$ cat config.mk
export PLATFORM = ihp-sg13g2
export DESIGN_NAME = regfile_writeback_queue_flat
export DESIGN_NICKNAME = d
export VERILOG_FILES = /design/src/rtl/regfile_writeback_queue_if.sv /design/src/rtl/regfile_writeback_queue.sv /design/src/flat_wrapper.sv
export SDC_FILE = /design/constraint.sdc
export NUM_CORES = 1
export LEC_CHECK = 0
export BUFFER_PORTS_ARGS = -buffer_cell sg13g2_buf_2
export CAP_MARGIN = 20
export CELL_PAD_IN_SITES_DETAIL_PLACEMENT = 0
export CELL_PAD_IN_SITES_GLOBAL_PLACEMENT = 1
export CORE_ASPECT_RATIO = 1.75
export CORE_UTILIZATION = 30
export DETAILED_ROUTE_END_ITERATION = 8
export HOLD_SLACK_MARGIN = 0.15
export PLACE_DENSITY = 0.62
export SLEW_MARGIN = 20
export SYNTH_ARGS = -nofsm -noshare
export SYNTH_HDL_FRONTEND = slang
export SYNTH_SLANG_ARGS = --single-unit
export TNS_END_PERCENT = 10
$ cat constraint.sdc
create_clock -name clk -period 2.88 [get_ports clk]
set_clock_uncertainty 0.1 [all_clocks]
set_input_delay 0.576 -clock clk [delete_from_list [all_inputs] [get_ports clk]]
set_output_delay 0.576 -clock clk [all_outputs]
set_load 0.01 [all_outputs]
$ cat src/rtl/regfile_writeback_queue_if.sv
// Handshake bundle for the register-file writeback queue: two completion sources,
// issue controls, the registered write/release port and queue status.
interface regfile_writeback_queue_if #(
   parameter int unsigned PTR_W = 2
);
   logic              src0_valid;
   logic              src0_ready;
   logic [4:0]        src0_addr;
   logic [47:0]       src0_data;
   logic              src1_valid;
   logic              src1_ready;
   logic [4:0]        src1_addr;
   logic [47:0]       src1_data;
   logic              stall;
   logic              flush;
   logic              write_enable;
   logic [4:0]        write_addr;
   logic [47:0]       write_data;
   logic              release_enable;
   logic [4:0]        release_addr;
   logic [PTR_W:0]    occupancy;
   logic              full;
   logic              empty;

   modport master (
      output src0_valid, src0_addr, src0_data,
      output src1_valid, src1_addr, src1_data,
      output stall, flush,
      input  src0_ready, src1_ready,
      input  write_enable, write_addr, write_data,
      input  release_enable, release_addr,
      input  occupancy, full, empty
   );

   modport slave (
      input  src0_valid, src0_addr, src0_data,
      input  src1_valid, src1_addr, src1_data,
      input  stall, flush,
      output src0_ready, src1_ready,
      output write_enable, write_addr, write_data,
      output release_enable, release_addr,
      output occupancy, full, empty
   );
endinterface

$ cat src/rtl/regfile_writeback_queue.sv
// Writeback queue: round-robin arbitration of ALU/MEM completions into a FIFO that
// issues one registered register-file write plus scoreboard release per cycle.
module regfile_writeback_queue #(
   parameter int unsigned DEPTH = 4,
   parameter int unsigned PTR_W = 2
) (
   input logic                      clk,
   input logic                      reset,
   regfile_writeback_queue_if.slave bus
);
   localparam logic [PTR_W:0] FullCnt = DEPTH[PTR_W:0];

   logic [4:0]       addr_mem_q [DEPTH];
   logic [47:0]      data_mem_q [DEPTH];

   logic [PTR_W-1:0] wr_ptr_q, wr_ptr_d;
   logic [PTR_W-1:0] rd_ptr_q, rd_ptr_d;
   logic [PTR_W:0]   cnt_q, cnt_d;
   logic             rr_q, rr_d;  // 1: src1 wins the next tie
   logic             we_q, we_d;
   logic [4:0]       waddr_q, waddr_d;
   logic [47:0]      wdata_q, wdata_d;

   logic             full, empty, can_grant;
   logic             gnt0, gnt1, push, pop;
   logic [4:0]       push_addr;
   logic [47:0]      push_data;

   always_comb begin
      full      = (cnt_q == FullCnt);
      empty     = (cnt_q == '0);
      can_grant = !full && !bus.flush;
      gnt0      = can_grant && bus.src0_valid && (!bus.src1_valid || !rr_q);
      gnt1      = can_grant && bus.src1_valid && (!bus.src0_valid || rr_q);
      push_addr = gnt1 ? bus.src1_addr : bus.src0_addr;
      push_data = gnt1 ? bus.src1_data : bus.src0_data;
      // Address 0 is accepted but dropped: r0 is never written or released
      push      = (gnt0 || gnt1) && (push_addr != 5'd0);
      pop       = !empty && !bus.stall && !bus.flush;
   end

   always_comb begin
      wr_ptr_d = wr_ptr_q;
      rd_ptr_d = rd_ptr_q;
      cnt_d    = cnt_q;
      rr_d     = rr_q;
      we_d     = 1'b0;
      waddr_d  = waddr_q;
      wdata_d  = wdata_q;
      if (bus.flush) begin
         wr_ptr_d = '0;
         rd_ptr_d = '0;
         cnt_d    = '0;
      end else begin
         if (gnt0) begin
            rr_d = 1'b1;
         end else if (gnt1) begin
            rr_d = 1'b0;
         end
         if (push) begin
            wr_ptr_d = wr_ptr_q + 1'b1;
         end
         if (pop) begin
            rd_ptr_d = rd_ptr_q + 1'b1;
            we_d     = 1'b1;
            waddr_d  = addr_mem_q[rd_ptr_q];
            wdata_d  = data_mem_q[rd_ptr_q];
         end
         unique case ({push, pop})
            2'b10:   cnt_d = cnt_q + 1'b1;
            2'b01:   cnt_d = cnt_q - 1'b1;
            default: cnt_d = cnt_q;
         endcase
      end
   end

   always_ff @(posedge clk) begin
      if (reset) begin
         wr_ptr_q <= '0;
         rd_ptr_q <= '0;
         cnt_q    <= '0;
         rr_q     <= 1'b0;
         we_q     <= 1'b0;
         waddr_q  <= '0;
         wdata_q  <= '0;
      end else begin
         wr_ptr_q <= wr_ptr_d;
         rd_ptr_q <= rd_ptr_d;
         cnt_q    <= cnt_d;
         rr_q     <= rr_d;
         we_q     <= we_d;
         waddr_q  <= waddr_d;
         wdata_q  <= wdata_d;
      end
   end

   always_ff @(posedge clk) begin
      if (push && !reset) begin
         addr_mem_q[wr_ptr_q] <= push_addr;
         data_mem_q[wr_ptr_q] <= push_data;
      end
   end

   always_comb begin
      bus.src0_ready     = gnt0;
      bus.src1_ready     = gnt1;
      bus.write_enable   = we_q;
      bus.write_addr     = waddr_q;
      bus.write_data     = wdata_q;
      bus.release_enable = we_q;
      bus.release_addr   = waddr_q;
      bus.occupancy      = cnt_q;
      bus.full           = full;
      bus.empty          = empty;
   end
endmodule

$ cat src/flat_wrapper.sv
// flat-port wrapper written by rule: the top's interface ports become plain ports
module regfile_writeback_queue_flat 
#(
   parameter int unsigned DEPTH = 4,
   parameter int unsigned PTR_W = 2
)
  (clk, reset, bus_src0_valid, bus_src0_addr, bus_src0_data, bus_src1_valid, bus_src1_addr, bus_src1_data, bus_stall, bus_flush, bus_src0_ready, bus_src1_ready, bus_write_enable, bus_write_addr, bus_write_data, bus_release_enable, bus_release_addr, bus_occupancy, bus_full, bus_empty);
  regfile_writeback_queue_if #(.PTR_W(PTR_W)) bus_i ();
  input logic clk;
  input logic reset;
  input wire logic [$bits(bus_i.src0_valid)-1:0] bus_src0_valid;
  input wire logic [$bits(bus_i.src0_addr)-1:0] bus_src0_addr;
  input wire logic [$bits(bus_i.src0_data)-1:0] bus_src0_data;
  input wire logic [$bits(bus_i.src1_valid)-1:0] bus_src1_valid;
  input wire logic [$bits(bus_i.src1_addr)-1:0] bus_src1_addr;
  input wire logic [$bits(bus_i.src1_data)-1:0] bus_src1_data;
  input wire logic [$bits(bus_i.stall)-1:0] bus_stall;
  input wire logic [$bits(bus_i.flush)-1:0] bus_flush;
  output wire logic [$bits(bus_i.src0_ready)-1:0] bus_src0_ready;
  output wire logic [$bits(bus_i.src1_ready)-1:0] bus_src1_ready;
  output wire logic [$bits(bus_i.write_enable)-1:0] bus_write_enable;
  output wire logic [$bits(bus_i.write_addr)-1:0] bus_write_addr;
  output wire logic [$bits(bus_i.write_data)-1:0] bus_write_data;
  output wire logic [$bits(bus_i.release_enable)-1:0] bus_release_enable;
  output wire logic [$bits(bus_i.release_addr)-1:0] bus_release_addr;
  output wire logic [$bits(bus_i.occupancy)-1:0] bus_occupancy;
  output wire logic [$bits(bus_i.full)-1:0] bus_full;
  output wire logic [$bits(bus_i.empty)-1:0] bus_empty;
  assign bus_i.src0_valid = bus_src0_valid;
  assign bus_i.src0_addr = bus_src0_addr;
  assign bus_i.src0_data = bus_src0_data;
  assign bus_i.src1_valid = bus_src1_valid;
  assign bus_i.src1_addr = bus_src1_addr;
  assign bus_i.src1_data = bus_src1_data;
  assign bus_i.stall = bus_stall;
  assign bus_i.flush = bus_flush;
  assign bus_src0_ready = bus_i.src0_ready;
  assign bus_src1_ready = bus_i.src1_ready;
  assign bus_write_enable = bus_i.write_enable;
  assign bus_write_addr = bus_i.write_addr;
  assign bus_write_data = bus_i.write_data;
  assign bus_release_enable = bus_i.release_enable;
  assign bus_release_addr = bus_i.release_addr;
  assign bus_occupancy = bus_i.occupancy;
  assign bus_full = bus_i.full;
  assign bus_empty = bus_i.empty;
  regfile_writeback_queue #(.DEPTH(DEPTH), .PTR_W(PTR_W)) u_core (.clk(clk), .reset(reset), .bus(bus_i));
endmodule
$ cat ihp-sg13g2_excerpts/config.mk
# From ihp-sg13g2/config.mk (excerpt)
# The design's config.mk overrides what is set with ?=.
export DONT_USE_CELLS += \
sg13g2_lgcp_1 \
sg13g2_sighold \
sg13g2_slgcp_1 \
sg13g2_dfrbp_2
export IO_PLACER_V ?= Metal2
export IO_PLACER_H ?= Metal3
export MIN_ROUTING_LAYER    ?= Metal2
export MAX_ROUTING_LAYER    ?= Metal5
$ cat ihp-sg13g2_excerpts/tech.lef
# From ihp-sg13g2/lef/sg13g2_tech.lef (excerpt)
LAYER Metal2
  TYPE ROUTING ;
  DIRECTION VERTICAL ;
  PITCH 0.48 ;
  WIDTH 0.20 ;
END Metal2
LAYER Metal3
  TYPE ROUTING ;
  DIRECTION HORIZONTAL ;
  PITCH 0.42 ;
  WIDTH 0.20 ;
END Metal3
LAYER Metal4
  TYPE ROUTING ;
  DIRECTION VERTICAL ;
  PITCH 0.48 ;
  WIDTH 0.20 ;
END Metal4
LAYER Metal5
  TYPE ROUTING ;
  DIRECTION HORIZONTAL ;
  PITCH 0.42 ;
  WIDTH 0.20 ;
END Metal5
# From ihp-sg13g2/lef/sg13g2_stdcell.lef (excerpt)
SITE CoreSite
  CLASS CORE ;
  SIZE 0.48 BY 3.78 ;
END CoreSite
$ cat ihp-sg13g2_excerpts/setRC.tcl
# From ihp-sg13g2/setRC.tcl (excerpt)
# kohm/um and pF/um, for estimates until the routed wires are extracted.
set_layer_rc -layer Metal2 -resistance 2.53519E-03 -capacitance 1.69121E-04
set_layer_rc -layer Metal3 -resistance 1.54329E-03 -capacitance 1.82832E-04
set_layer_rc -layer Metal4 -resistance 6.31424E-04 -capacitance 1.66454E-04
set_layer_rc -layer Metal5 -resistance 6.84051E-04 -capacitance 8.57431E-05
set_wire_rc -signal -resistance 2.07259E-03 -capacitance 1.73072E-04
set_wire_rc -clock -resistance 2.48603E-03 -capacitance 1.44812E-04
$ cat ihp-sg13g2_excerpts/cells.lib
/* An excerpt, not the whole library; the values are those that the flow read. It holds, for a
   selection of cell families, the type with the most total area after synthesis of the first run.
   It also covers part of the worst setup path after synthesis of the first run. Some of that path's
   arcs have their delay table, in full. Where several tables fit an arc's edges, the slowest sets
   its delay; tables that set no delay on this path are left out. The other tables are samples, cut
   to their first index points. Other cells, attributes and tables are omitted. */
/* ihp-sg13g2/lib/sg13g2_stdcell_typ_1p20V_25C.lib */
library (sg13g2_stdcell_typ_1p20V_25C) {
  delay_model : table_lookup;
  capacitive_load_unit (1,pf);
  leakage_power_unit : "1pW";
  time_unit : "1ns";
  voltage_unit : "1V";
  nom_temperature : 25;
  nom_voltage : 1.2;
  operating_conditions (sg13g2_stdcell_typ_1p20V_25C) {
    process : 1;
    temperature : 25;
    voltage : 1.2;
  }
  lu_table_template (TIMING_DELAY_7x7ds1) {
    variable_1 : input_net_transition;
    variable_2 : total_output_net_capacitance;
  }
  power_lut_template (passive_POWER_7x1ds1) {
    variable_1 : input_transition_time;
  }
  cell (sg13g2_a21oi_1) {
    area : 9.072;
    cell_leakage_power : 114.477;
    pin (Y) {
      direction : "output";
      function : "!((A1*A2)+B1)";
    }
    pin (A1) {
      direction : "input";
      capacitance : 0.00301392;
      rise_capacitance : 0.00298592;
      fall_capacitance : 0.00304192;
    }
    pin (A2) {
      direction : "input";
      capacitance : 0.00304949;
      rise_capacitance : 0.00309582;
      fall_capacitance : 0.00300316;
    }
    pin (B1) {
      direction : "input";
      capacitance : 0.00287829;
      rise_capacitance : 0.0029488;
      fall_capacitance : 0.00280779;
    }
  }
  cell (sg13g2_and2_2) {
    area : 10.8864;
    pin (X) {
      direction : "output";
      function : "(A*B)";
      timing () {
        related_pin : "B";
        timing_sense : positive_unate;
        timing_type : combinational;
        cell_rise (TIMING_DELAY_7x7ds1) {
          index_1 ("0.0186, 0.0966, 0.174, 0.3294, 0.6408, 1.263, 2.5074");
          index_2 ("0.001, 0.0468, 0.078, 0.1296, 0.216, 0.36, 0.6");
          values ( \
            "0.0863817, 0.164218, 0.208246, 0.280281, 0.400073, 0.599395, 0.931629", \
            "0.119986, 0.198528, 0.24261, 0.314469, 0.434329, 0.633674, 0.965843", \
            "0.144608, 0.224905, 0.269037, 0.341002, 0.460875, 0.660283, 0.993076", \
            "0.181627, 0.265615, 0.309697, 0.381248, 0.500942, 0.700111, 1.03208", \
            "0.235511, 0.327055, 0.370792, 0.442369, 0.561368, 0.760781, 1.09274", \
            "0.307934, 0.414085, 0.460001, 0.531162, 0.650285, 0.849322, 1.18049", \
            "0.403586, 0.532255, 0.582371, 0.656539, 0.775702, 0.97391, 1.30546" \
          );
        }
      }
    }
    pin (A) {
      direction : "input";
      capacitance : 0.00253864;
      rise_capacitance : 0.00254264;
      fall_capacitance : 0.00253463;
    }
    pin (B) {
      direction : "input";
      capacitance : 0.00255322;
      rise_capacitance : 0.00261141;
      fall_capacitance : 0.00249503;
    }
  }
  cell (sg13g2_dfrbpq_1) {
    area : 48.9888;
    cell_leakage_power : 510.516;
    pin (Q) {
      direction : "output";
      function : "IQ";
    }
    pin (CLK) {
      direction : "input";
      capacitance : 0.00276968;
      rise_capacitance : 0.00296935;
      fall_capacitance : 0.00253673;
      internal_power () {
        rise_power (passive_POWER_7x1ds1) {
          index_1 ("0.0186, 0.0966");
          values ( \
            "0.0110468, 0.0106605" \
          );
        }
      }
    }
    pin (D) {
      direction : "input";
      capacitance : 0.00141962;
      rise_capacitance : 0.00140953;
      fall_capacitance : 0.00142972;
    }
    pin (RESET_B) {
      direction : "input";
      capacitance : 0.00508666;
      rise_capacitance : 0.00509659;
      fall_capacitance : 0.00507838;
    }
    ff (IQ,IQN) {
      clear : "RESET_B'";
      clocked_on : "CLK";
      next_state : "D";
    }
  }
  cell (sg13g2_mux2_1) {
    area : 18.144;
    cell_leakage_power : 246.339;
    pin (X) {
      direction : "output";
      function : "(!S*A0)+(S*A1)";
      timing () {
        related_pin : "S";
        timing_sense : negative_unate;
        timing_type : combinational;
        when : "(A0 * !A1)";
        cell_rise (TIMING_DELAY_7x7ds1) {
          index_1 ("0.0186, 0.0966, 0.174, 0.3294, 0.6408, 1.263, 2.5074");
          index_2 ("0.001, 0.0234, 0.039, 0.0648, 0.108, 0.18, 0.3");
          values ( \
            "0.115562, 0.184804, 0.228487, 0.300162, 0.420002, 0.619189, 0.950864", \
            "0.148863, 0.218209, 0.261906, 0.333675, 0.453421, 0.652689, 0.984593", \
            "0.169573, 0.238893, 0.282511, 0.354227, 0.473924, 0.673092, 1.00505", \
            "0.198968, 0.268352, 0.312032, 0.383808, 0.503451, 0.702602, 1.03451", \
            "0.239616, 0.309238, 0.352924, 0.424786, 0.544443, 0.743686, 1.07545", \
            "0.291374, 0.361519, 0.405289, 0.477068, 0.596893, 0.796155, 1.12786", \
            "0.354329, 0.426147, 0.46997, 0.541779, 0.661602, 0.861093, 1.19323" \
          );
        }
      }
    }
    pin (A0) {
      direction : "input";
      capacitance : 0.00278055;
      rise_capacitance : 0.00282301;
      fall_capacitance : 0.00273808;
    }
    pin (A1) {
      direction : "input";
      capacitance : 0.00288461;
      rise_capacitance : 0.0029269;
      fall_capacitance : 0.00284232;
    }
    pin (S) {
      direction : "input";
      capacitance : 0.00505031;
      rise_capacitance : 0.00509659;
      fall_capacitance : 0.00500403;
    }
  }
  cell (sg13g2_nand2_1) {
    area : 7.2576;
    cell_leakage_power : 81.2456;
    pin (Y) {
      direction : "output";
      function : "!(A*B)";
    }
    pin (A) {
      direction : "input";
      capacitance : 0.00288593;
      rise_capacitance : 0.00292764;
      fall_capacitance : 0.00284422;
    }
    pin (B) {
      direction : "input";
      capacitance : 0.00297812;
      rise_capacitance : 0.00309603;
      fall_capacitance : 0.0028602;
    }
  }
  cell (sg13g2_or2_1) {
    area : 9.072;
    pin (X) {
      direction : "output";
      function : "(A+B)";
      timing () {
        related_pin : "B";
        timing_sense : positive_unate;
        timing_type : combinational;
        cell_fall (TIMING_DELAY_7x7ds1) {
          index_1 ("0.0186, 0.0966, 0.174, 0.3294, 0.6408, 1.263, 2.5074");
          index_2 ("0.001, 0.0234, 0.039, 0.0648, 0.108, 0.18, 0.3");
          values ( \
            "0.0860163, 0.150795, 0.186651, 0.244755, 0.340859, 0.500857, 0.767174", \
            "0.117977, 0.183621, 0.219802, 0.277703, 0.373874, 0.533891, 0.800031", \
            "0.140645, 0.207804, 0.244218, 0.302437, 0.398807, 0.558768, 0.825166", \
            "0.173712, 0.24389, 0.280525, 0.338969, 0.435678, 0.595908, 0.862273", \
            "0.219241, 0.296161, 0.333912, 0.39195, 0.488291, 0.648049, 0.914875", \
            "0.278542, 0.368128, 0.406942, 0.465618, 0.561354, 0.720658, 0.987016", \
            "0.355177, 0.464747, 0.507278, 0.568846, 0.667107, 0.827075, 1.09223" \
          );
        }
      }
    }
    pin (A) {
      direction : "input";
      capacitance : 0.00246875;
      rise_capacitance : 0.0024593;
      fall_capacitance : 0.00247819;
    }
    pin (B) {
      direction : "input";
      capacitance : 0.00229712;
      rise_capacitance : 0.00234896;
      fall_capacitance : 0.00224527;
    }
  }
}
The excerpt's cells in the synthesized netlist of the first run
cells by type
  cell              count  area of all instances (µm²)
  dfrbpq_1          274    13422.9
  mux2_1            268    4862.6
  nand2_1           110    798.3
  a21oi_1           53     480.8
  or2_1             4      36.3
  and2_2            1      10.9
  other types (23)  167    3563.5
  total             877    23175.3

Slew, load and delay along the worst setup path after synthesis of the first run
No wires, ideal clock.

launch
  path kind = input to register
  input arrival = 0.5760 ns

arc by arc
  cell      timing arc  edges         input slew (ns)  load capacitance (pF)  arc delay (ns)
  nand2b_1  B -> Y      fall -> rise  0.0000           0.0026                 0.0242
  and2_2    B -> X      rise -> rise  0.0243           0.0082                 0.1011
  mux2_1    S -> X      rise -> fall  0.0358           0.0051                 0.1580
  or2_1     B -> X      fall -> fall  0.0410           0.0084                 0.1168
  buf_8     A -> X      fall -> fall  0.0439           0.0372                 0.0879
  or4_2     D -> X      fall -> fall  0.0302           0.0168                 0.2269
  buf_16    A -> X      fall -> fall  0.0753           0.0988                 0.1077
  buf_16    A -> X      fall -> fall  0.0358           0.0500                 0.0801
  mux2_1    S -> X      fall -> rise  0.0258           0.0014                 0.1199

end of the path
  data arrival time = 1.5986 ns
  required time = 2.6622 ns
  setup slack = 1.0636 ns

==> results of run 1 <==
[power groups by stage]
stage	Combinational, W	Sequential (W)	Clock (W)
floorplan	0.000602	0.00599	0
global placement	0.000761	0.00606	0
detailed placement	0.000767	0.00607	0
CTS	0.000774	0.00603	0.00378
global route	0.000846	0.00607	0.00391
finish	0.000763	0.00602	0.00372
[sequential cells by signal, indices dropped and copies added (netlist names)]
signal and count:
u_core.bus.occupancy 3, u_core.addr_mem_q 20, u_core.data_mem_q 192, u_core.wr_ptr_q 2, u_core.bus.write_data 48, u_core.rd_ptr_q 2, u_core.bus.release_enable 1, u_core.rr_q 1
u_core.bus.release_addr 5
[through the flow]
step                total power [W]  worst slack [ps]  hold slack [ps]
floorplan                   0.00660              1060              193
global placement            0.00682               497              188
detailed placement          0.00684               474              192
CTS                          0.0106               770              199
global route                 0.0108               639              213
finish                       0.0105               743              194
[layout make-up]
class                           instances  share of cell area
Tie cell                              274              0.0693
Inverter                                3            0.000569
Clock buffer                           50              0.0790
Multi-Input combinational cell        529               0.302
Timing Repair Buffer                  266              0.0815
Sequential cell                       274               0.468
[cell families after synthesis]
group                     count (synthesis)  share of synthesized area
muxes                                   322                      0.298
AOI/OAI and AO/OA                        56                     0.0222
DFF                                     274                      0.579
buffers and inverters                    73                     0.0469
other                                     1                   0.000313
xor gates and xnor gates                  5                    0.00313
and+or+nand+nor                         146                     0.0505
[per-layer routing]
layer / global-route usage / vias to the layer above / part of all wire / wire length [um]
Metal1: - / 4184 / - / -
Metal2: 0.140 / 3375 / 0.53 / 23000
Metal3: 0.0993 / 8 / 0.47 / 20300
Metal4: 0 / 0 / 0.0013 / 55
Metal5: 0 / - / 0 / 0
[final timing paths]
path	cells past startpoint	slack, ps	start	to
worst max-delay path	9	740	bus_src0_valid	u_core.data_mem_q[1][13]$_DFFE_PP_
worst min-delay path	2	190	u_core.bus.write_data[43]$_SDFFE_PP0P_	u_core.bus.write_data[43]$_SDFFE_PP0P_
worst max register to register	8	870	u_core.bus.occupancy[0]$_SDFFE_PP0P_	u_core.data_mem_q[1][13]$_DFFE_PP_
worst min register to register	2	190	u_core.bus.write_data[43]$_SDFFE_PP0P_	u_core.bus.write_data[43]$_SDFFE_PP0P_
[layout by cell type (no fill, tap or decap), types with 2 or more instances in the layout]
master / n
or2_1: 4
mux2_1: 268
buf_8: 4
xnor2_1: 4
buf_1: 73
a21oi_1: 53
nor4_2: 4
buf_16: 50
nand2_1: 110
mux4_1: 53
inv_1: 3
nor2_1: 13
nor3_1: 4
tiehi: 274
o21ai_1: 2
and2_1: 4
dfrbpq_1: 274
buf_2: 189
[critical path, cell delays in order]
cell	delay, ps
buf_2	70
nand2b_1	40
and2_2	120
mux2_1	170
or2_1	230
nor4_2	350
buf_8	190
buf_1	220
mux2_1	210
==> out/results.txt, run 1 <==
postcts setup bufs -> 0
Clock power frac -> 0.354
first-pass GRT wire length -> 65400 um
fraction of layout cells with a size suffix above 1 -> 0.180
multi-input logic area -> 8660 sq um
Congestion Overflow GR -> 0
Yosys warning total -> 1
first-pass detailed-route iteration total -> 4
Synth Flop Type -> dfrbpq_1
TritonCTS Buffers -> 44
Critical Path Start Type -> input port
commonest cells in the synthesized netlist -> 274 x dfrbpq_1, 268 x mux2_1, 110 x nand2_1
Slew HR -> 0.821
sequential power share -> 0.573
largest net degree at the start of global routing -> 9
non-filler cells, final -> 1396
area post-placement -> 26400 sq um
CTS tree -> built
nets@finish -> 1504
filler instances -> 4623
Final HPWL DP -> 33900 um
Internal -> 0.00886 W
status -> completed
Net Sw Power -> 0.00164 W
Period minus WS final -> 2140 ps
GRT Total Usage -> 0.0588
Worst EP arrival -> 2180 ps
Detail Route Antenna Nets -> 0
worst min-delay path class -> flip-flop to flip-flop
Finished Cell Area -> 28700 sq um
dpl cells -> 1346
Reg clk slew, reported paths -> 20 ps
Tcrit/Tclk final -> 0.742
tapcell count -> 0
vias in the first global route -> 8663
Sequential Area -> 13400 sq um
Critical Path Fanout Max -> 8
Slew @ Worst Pin -> 449 ps
Diodes inserted -> 0
# setup viols final -> 0
Yosys top cell area share -> 0.579
post-layout util -> 0.377
# rows -> 96
P per Cell Area -> 366 nW/um^2
Max Clock Freq -> 468 MHz
register area share after synthesis -> 0.579
Vias -> 7567
Setup CP Type -> input port to flip-flop
PortBufs -> 178
core area -> 76100 sq um
Post-Route WL -> 43300 um
max cap viols -> 0
Mean Syn Cell Area -> 26.4 sq um
sw frac -> 0.156
H-tree depth -> 3
Unique masters post-synth -> 29
initial core utilization -> 0.304
post-CTS sizing -> 0
Mapped Cells -> 877
WL/cell -> 31.0 um
Die H -> 403 um
Static Leak -> 3150 nW
Synth area leaders -> dfrbpq_1 58%, mux2_1 21%, mux4_1 8.7%
IO Count -> 179
drt drc -> 0
final slew viol count -> 0
CTS sink cnt -> 274
max-fanout violation count -> 0
Max Buffers Root-to-Sink -> 3
die area -> 98700 sq um
Initial DRC Count -> 190
worst skew pair latency -> 270 ps
Post-CTS Hold Fix Bufs -> 0
combinational power share -> 0.073
Synth Register Bits -> 274
vias per cell -> 5.42
Critical Path RT -> 2930 ps
peak supply drop -> 7.09 mV
Mapped Area -> 23200 sq um
RSZ-0062 raised after global routing -> false
Root Driver -> buf_16
leading area contributor after synthesis -> dfrbpq_1
final setup TNS -> 0 ps
Layout area overhead -> 23.8%
Worst setup EP type -> flip-flop
die width -> 245 um
placer's final routability congestion estimate -> 0.521
Fin. Hold Viols -> 0
antenna violations before repair -> 0
most frequent cell after synthesis -> dfrbpq_1
No activity file was read; power rests on OpenSTA's default activity.
==> inputs of run 2 (changes only) <==
Clock period 2.88 ns to 2 ns, I/O delays scaled along.
==> out/results.txt, run 2 (synthesized netlist as in run 1, its figures left out) <==
status -> completed
Detail Route Antenna Nets -> 0 (unchanged)
placer's final routability congestion estimate -> 0.519 (-0.33%)
first-pass detailed-route iteration total -> 4 (unchanged)
GRT Total Usage -> 0.0595 (+0.000736)
Worst setup EP type -> flip-flop
sw frac -> 0.158 (+0.00181)
final slew viol count -> 0 (unchanged)
max cap viols -> 0 (unchanged)
reg2reg end -> u_core.data_mem_q[1][32]$_DFFE_PP_
Biggest register -> u_core.data_mem_q
P per Cell Area -> 522 nW/um^2 (+43%)
initial core utilization -> 0.304 (unchanged)
drt drc -> 0 (unchanged)
Post-CTS Hold Fix Bufs -> 0 (unchanged)
Critical Path RT -> 2050 ps (-880 ps)
Worst EP arrival -> 1770 ps (-410 ps)
combinational power share -> 0.074 (about the same)
worst reg-to-reg setup slack -> 280 ps (-590 ps)
worst setup path start -> u_core.bus.occupancy[1]$_SDFFE_PP0P_
max-fanout violation count -> 0 (unchanged)
Congestion Overflow GR -> 0 (unchanged)
WL/cell -> 31.3 um (+0.97%)
post-CTS sizing -> 0 (unchanged)
Setup CP Type -> flip-flop to flip-flop
antenna violations before repair -> 0 (unchanged)
Tcrit/Tclk final -> 0.861
Slew HR -> 0.847 (+0.0264)
Reg clk slew, reported paths -> 20 ps (about the same)
worst skew pair latency -> 270 ps (about the same)
most frequent cells in the layout -> 274 x dfrbpq_1, 274 x tiehi, 268 x mux2_1, 207 x buf_2, 110 x nand2_1
CTS sink cnt -> 274 (unchanged)
Hold Slack -> 188 ps (-5.59 ps)
worst min-delay path class -> flip-flop to flip-flop
IO Count -> 179 (unchanged)
sequential power share -> 0.572 (about the same)
Clock power frac -> 0.355 (about the same)
H-tree depth -> 3 (unchanged)
nets@finish -> 1512 (+0.53%)
Final HPWL DP -> 34000 um (+0.13%)
Max Buffers Root-to-Sink -> 3 (unchanged)
largest net degree at the start of global routing -> 9 (unchanged)
Static Leak -> 3130 nW (-0.53%)
Post-Route WL -> 44000 um (+1.6%)
# setup viols final -> 0 (unchanged)
Slew @ Worst Pin -> 383 ps (-66.2 ps)
first-pass GRT wire length -> 65900 um (+0.70%)
Max Clock Freq -> 581 MHz
Die H -> 403 um (unchanged)
Initial DRC Count -> 209 (+10%)
Reg2Reg Depth -> 8 (unchanged)
tapcell count -> 0 (unchanged)
Critical Path Start Type -> flip-flop
# rows -> 96 (unchanged)
peak supply drop -> 10.5 mV (+48%)
Sequential Area -> 13400 sq um (unchanged)
post-layout util -> 0.382 (+0.00484)
die width -> 245 um (unchanged)
area post-placement -> 26800 sq um (+1.4%)
PortBufs -> 178 (unchanged)
Layout area overhead -> 25.4%
RR Startpoint -> u_core.bus.occupancy[1]$_SDFFE_PP0P_
Internal -> 0.0128 W (+44%)
core area -> 76100 sq um (unchanged)
multi-input logic area -> 8660 sq um (unchanged)
vias per cell -> 5.43 (about the same)
postcts setup bufs -> 0 (unchanged)
Root Driver -> buf_16
Critical Path Sink -> u_core.data_mem_q[1][32]$_DFFE_PP_
Net Sw Power -> 0.00240 W (+46%)
Vias -> 7617 (+0.66%)
RSZ-0062 raised after global routing -> false
CTS tree -> built
vias in the first global route -> 8659 (-0.046%)
die area -> 98700 sq um (unchanged)
dpl cells -> 1354 (+0.59%)
Diodes inserted -> 0 (unchanged)
max reg flops -> 192 (unchanged)
non-filler cells, final -> 1404 (+0.57%)
Finished Cell Area -> 29100 sq um (+1.3%)
final setup TNS -> 0 ps (unchanged)
filler instances -> 4645 (+0.48%)
Fin. Hold Viols -> 0 (unchanged)
TritonCTS Buffers -> 44 (unchanged)
Period minus WS final -> 1720 ps
fraction of layout cells with a size suffix above 1 -> 0.211 (+0.0310)
Critical Path Fanout Max -> 8 (unchanged)
run 2: layer usage:
metal / global-route usage / up-vias / wire length (um)
Metal2: 0.144 / 3388 / 23400
Metal4: 0 / 0 / 86
Metal5: 0 / - / 0
Metal3: 0.0991 / 15 / 20600
Metal1: - / 4214 / -
run 2: how the worst min path moves through the flow:
stage	startpoint	to	slack, ps	cells after the start
after floorplan	u_core.rr_q$_SDFFE_PP0P_	u_core.rr_q$_SDFFE_PP0P_	190	2
after global placement	u_core.bus.write_data[42]$_SDFFE_PP0P_	u_core.bus.write_data[42]$_SDFFE_PP0P_	190	2
after detailed placement	u_core.bus.write_data[42]$_SDFFE_PP0P_	u_core.bus.write_data[42]$_SDFFE_PP0P_	190	2
after CTS	u_core.bus.write_data[42]$_SDFFE_PP0P_	u_core.bus.write_data[42]$_SDFFE_PP0P_	190	2
after global routing	u_core.bus.write_data[30]$_SDFFE_PP0P_	u_core.bus.write_data[30]$_SDFFE_PP0P_	210	2
final	u_core.bus.write_data[42]$_SDFFE_PP0P_	u_core.bus.write_data[42]$_SDFFE_PP0P_	190	2
run 2: worst max-delay path, stage by stage (launching register included):
cell	delay, ps
dfrbpq_1	240
nor2_1	90
a21oi_2	110
o21ai_1	130
or2_1	200
nor4_2	200
buf_2	230
buf_8	130
mux2_1	160
run 2: power groups by stage:
stage	Sequential, W	Combinational (W)	Clock [W]
floorplan	0.00863	0.000867	0
global placement	0.00872	0.00111	0
detailed placement	0.00874	0.00112	0
CTS	0.00868	0.00113	0.00547
global route	0.00873	0.00123	0.00566
finish	0.00867	0.00112	0.00538
run 2: stage by stage:
step                setup slack [ps]  total power (W)
floorplan                        360          0.00950
global placement                49.1          0.00983
detailed placement              40.8          0.00986
CTS                              225           0.0153
global route                    72.3           0.0156
finish                           279           0.0152
run 2: final cells by class:
class / count / area share
clock buffers: 50 / 0.0780
multi-input cells: 529 / 0.298
flip-flops and latches: 274 / 0.462
tie cells: 274 / 0.0684
repair buffers: 274 / 0.0932
inverters: 3 / 0.000562
==> inputs of run 3 (changes only) <==
Settings changed: CORE_UTILIZATION 30 to 29, PLACE_DENSITY 0.62 to 0.6.
Clock period 2 ns to 1.9 ns, I/O delays scaled along.
==> out/results.txt, run 3 (synthesized netlist as in run 1, its figures left out) <==
status -> completed
CTS sink cnt -> 274 (unchanged)
postcts setup bufs -> 0 (unchanged)
sw frac -> 0.158 (-0.000207)
# rows -> 98 (+2.1%)
Fin. Hold Viols -> 0 (unchanged)
first-pass GRT wire length -> 68100 um (+3.3%)
Hold Slack -> 193 ps (+4.13 ps)
Slew @ Worst Pin -> 278 ps (-105 ps)
Biggest register -> u_core.data_mem_q
Reg clk slew, reported paths -> 20 ps (about the same)
non-filler cells, final -> 1419 (+1.1%)
TritonCTS Buffers -> 44 (unchanged)
Worst setup EP type -> flip-flop
Congestion Overflow GR -> 0 (unchanged)
largest net degree at the start of global routing -> 9 (unchanged)
P per Cell Area -> 546 nW/um^2 (+4.6%)
die area -> 102000 sq um (+3.0%)
PortBufs -> 178 (unchanged)
Max Buffers Root-to-Sink -> 3 (unchanged)
Critical Path RT -> 1950 ps (-100 ps)
initial core utilization -> 0.294 (-0.0109)
Critical Path Fanout Max -> 7 (-1)
combinational power share -> 0.074 (about the same)
Internal -> 0.0134 W (+5.3%)
Die H -> 409 um (+1.6%)
Root Driver -> buf_16
max cap viols -> 0 (unchanged)
Net Sw Power -> 0.00252 W (+5.1%)
worst skew pair latency -> 270 ps (about the same)
placer's final routability congestion estimate -> 0.509 (-2.0%)
Finished Cell Area -> 29300 sq um (+0.67%)
Slew HR -> 0.889 (+0.0418)
Diodes inserted -> 0 (unchanged)
most frequent cells in the layout -> 274 x dfrbpq_1, 274 x tiehi, 268 x mux2_1, 205 x buf_2, 110 x nand2_1
IO Count -> 179 (unchanged)
post-CTS sizing -> 0 (unchanged)
fraction of layout cells with a size suffix above 1 -> 0.209 (-0.00223)
Vias -> 7609 (-0.11%)
Worst EP arrival -> 1760 ps (about the same)
worst min-delay path class -> flip-flop to flip-flop
area post-placement -> 27000 sq um (+0.73%)
antenna violations before repair -> 0 (unchanged)
RSZ-0062 raised after global routing -> false
Layout area overhead -> 26.2%
CTS tree -> built
WL/cell -> 32.2 um (+2.6%)
Clock power frac -> 0.354 (about the same)
GRT Total Usage -> 0.0600 (+0.000424)
final slew viol count -> 0 (unchanged)
drt drc -> 0 (unchanged)
die width -> 249 um (+1.5%)
nets@finish -> 1527 (+0.99%)
Setup CP Type -> flip-flop to flip-flop
tapcell count -> 0 (unchanged)
Detail Route Antenna Nets -> 0 (unchanged)
Initial DRC Count -> 202 (-3.3%)
H-tree depth -> 3 (unchanged)
Critical Path Start Type -> flip-flop
max reg flops -> 192 (unchanged)
Period minus WS final -> 1710 ps (-7.89 ps)
Post-Route WL -> 45600 um (+3.7%)
Tcrit/Tclk final -> 0.902 (+0.0411)
vias in the first global route -> 8692 (+0.38%)
sequential power share -> 0.572 (about the same)
max-fanout violation count -> 0 (unchanged)
Post-CTS Hold Fix Bufs -> 0 (unchanged)
dpl cells -> 1369 (+1.1%)
Static Leak -> 3290 nW (+5.3%)
Final HPWL DP -> 36000 um (+5.9%)
core area -> 78900 sq um (+3.7%)
vias per cell -> 5.36 (-1.2%)
peak supply drop -> 12.6 mV (+20%)
Max Clock Freq -> 584 MHz (+0.46%)
first-pass detailed-route iteration total -> 4 (unchanged)
# setup viols final -> 0 (unchanged)
filler instances -> 4860 (+4.6%)
==> run 3: changes by cell type in the layout (fill, tap and decap cells not counted), sizes merged <==
cell  delta
buf     +15
==> run 3: power by group through the flow <==
stage / Clock, W / Combinational, W / Sequential (W)
global route: 0.00595 / 0.00132 / 0.00920
floorplan: 0 / 0.000913 / 0.00909
finish: 0.00565 / 0.00119 / 0.00913
detailed placement: 0 / 0.00120 / 0.00921
global placement: 0 / 0.00118 / 0.00919
CTS: 0.00574 / 0.00121 / 0.00915
==> run 3: layout make-up <==
class | count | area (sq um) | share of cell area
clock buffer | 50 | 2270 | 0.0775
inverter | 3 | 16.3 | 0.000558
multi-input combinational | 529 | 8660 | 0.296
sequential | 274 | 13400 | 0.459
tie | 274 | 1990 | 0.0680
timing repair buffer | 289 | 2900 | 0.0992
==> run 3: final timing paths <==
check,to,slack [ps],depth (start not counted),startpoint
setup / recovery,u_core.data_mem_q[1][19]$_DFFE_PP_,190,9,u_core.bus.occupancy[1]$_SDFFE_PP0P_
hold / removal,u_core.bus.write_data[5]$_SDFFE_PP0P_,190,2,u_core.bus.write_data[5]$_SDFFE_PP0P_
setup reg to reg,u_core.data_mem_q[1][19]$_DFFE_PP_,190,9,u_core.bus.occupancy[1]$_SDFFE_PP0P_
hold reg to reg,u_core.bus.write_data[5]$_SDFFE_PP0P_,190,2,u_core.bus.write_data[5]$_SDFFE_PP0P_
==> run 3: layer usage <==
metal / GRT usage / vias to the layer above / wire [um]
Metal1: - / 4247 / -
Metal4: 0 / 0 / 28
Metal3: 0.0979 / 6 / 20700
Metal5: 0 / - / 0
Metal2: 0.146 / 3356 / 24900
==> run 3: metrics by stage <==
stage | util | setup WS [ps] | total power (W) | setup TNS, ps
CTS | 0.371 | 147 | 0.0161 | 0
floorplan | - | 280 | 0.0100 | 0
global placement | 0.342 | -34.4 | 0.0104 | -796
detailed placement | 0.342 | -11.4 | 0.0104 | -37.8
finish | 0.371 | 187 | 0.0160 | 0
global route | 0.371 | 32.7 | 0.0165 | 0
==> run 3: critical path: stages (launching register included) <==
cell and delay [ps]:
dfrbpq_1 240, nor2_1 90, a21oi_2 110, o21ai_1 120, or2_1 190, buf_1 100, nor4_2 200, buf_8 150
buf_2 120, mux2_1 170
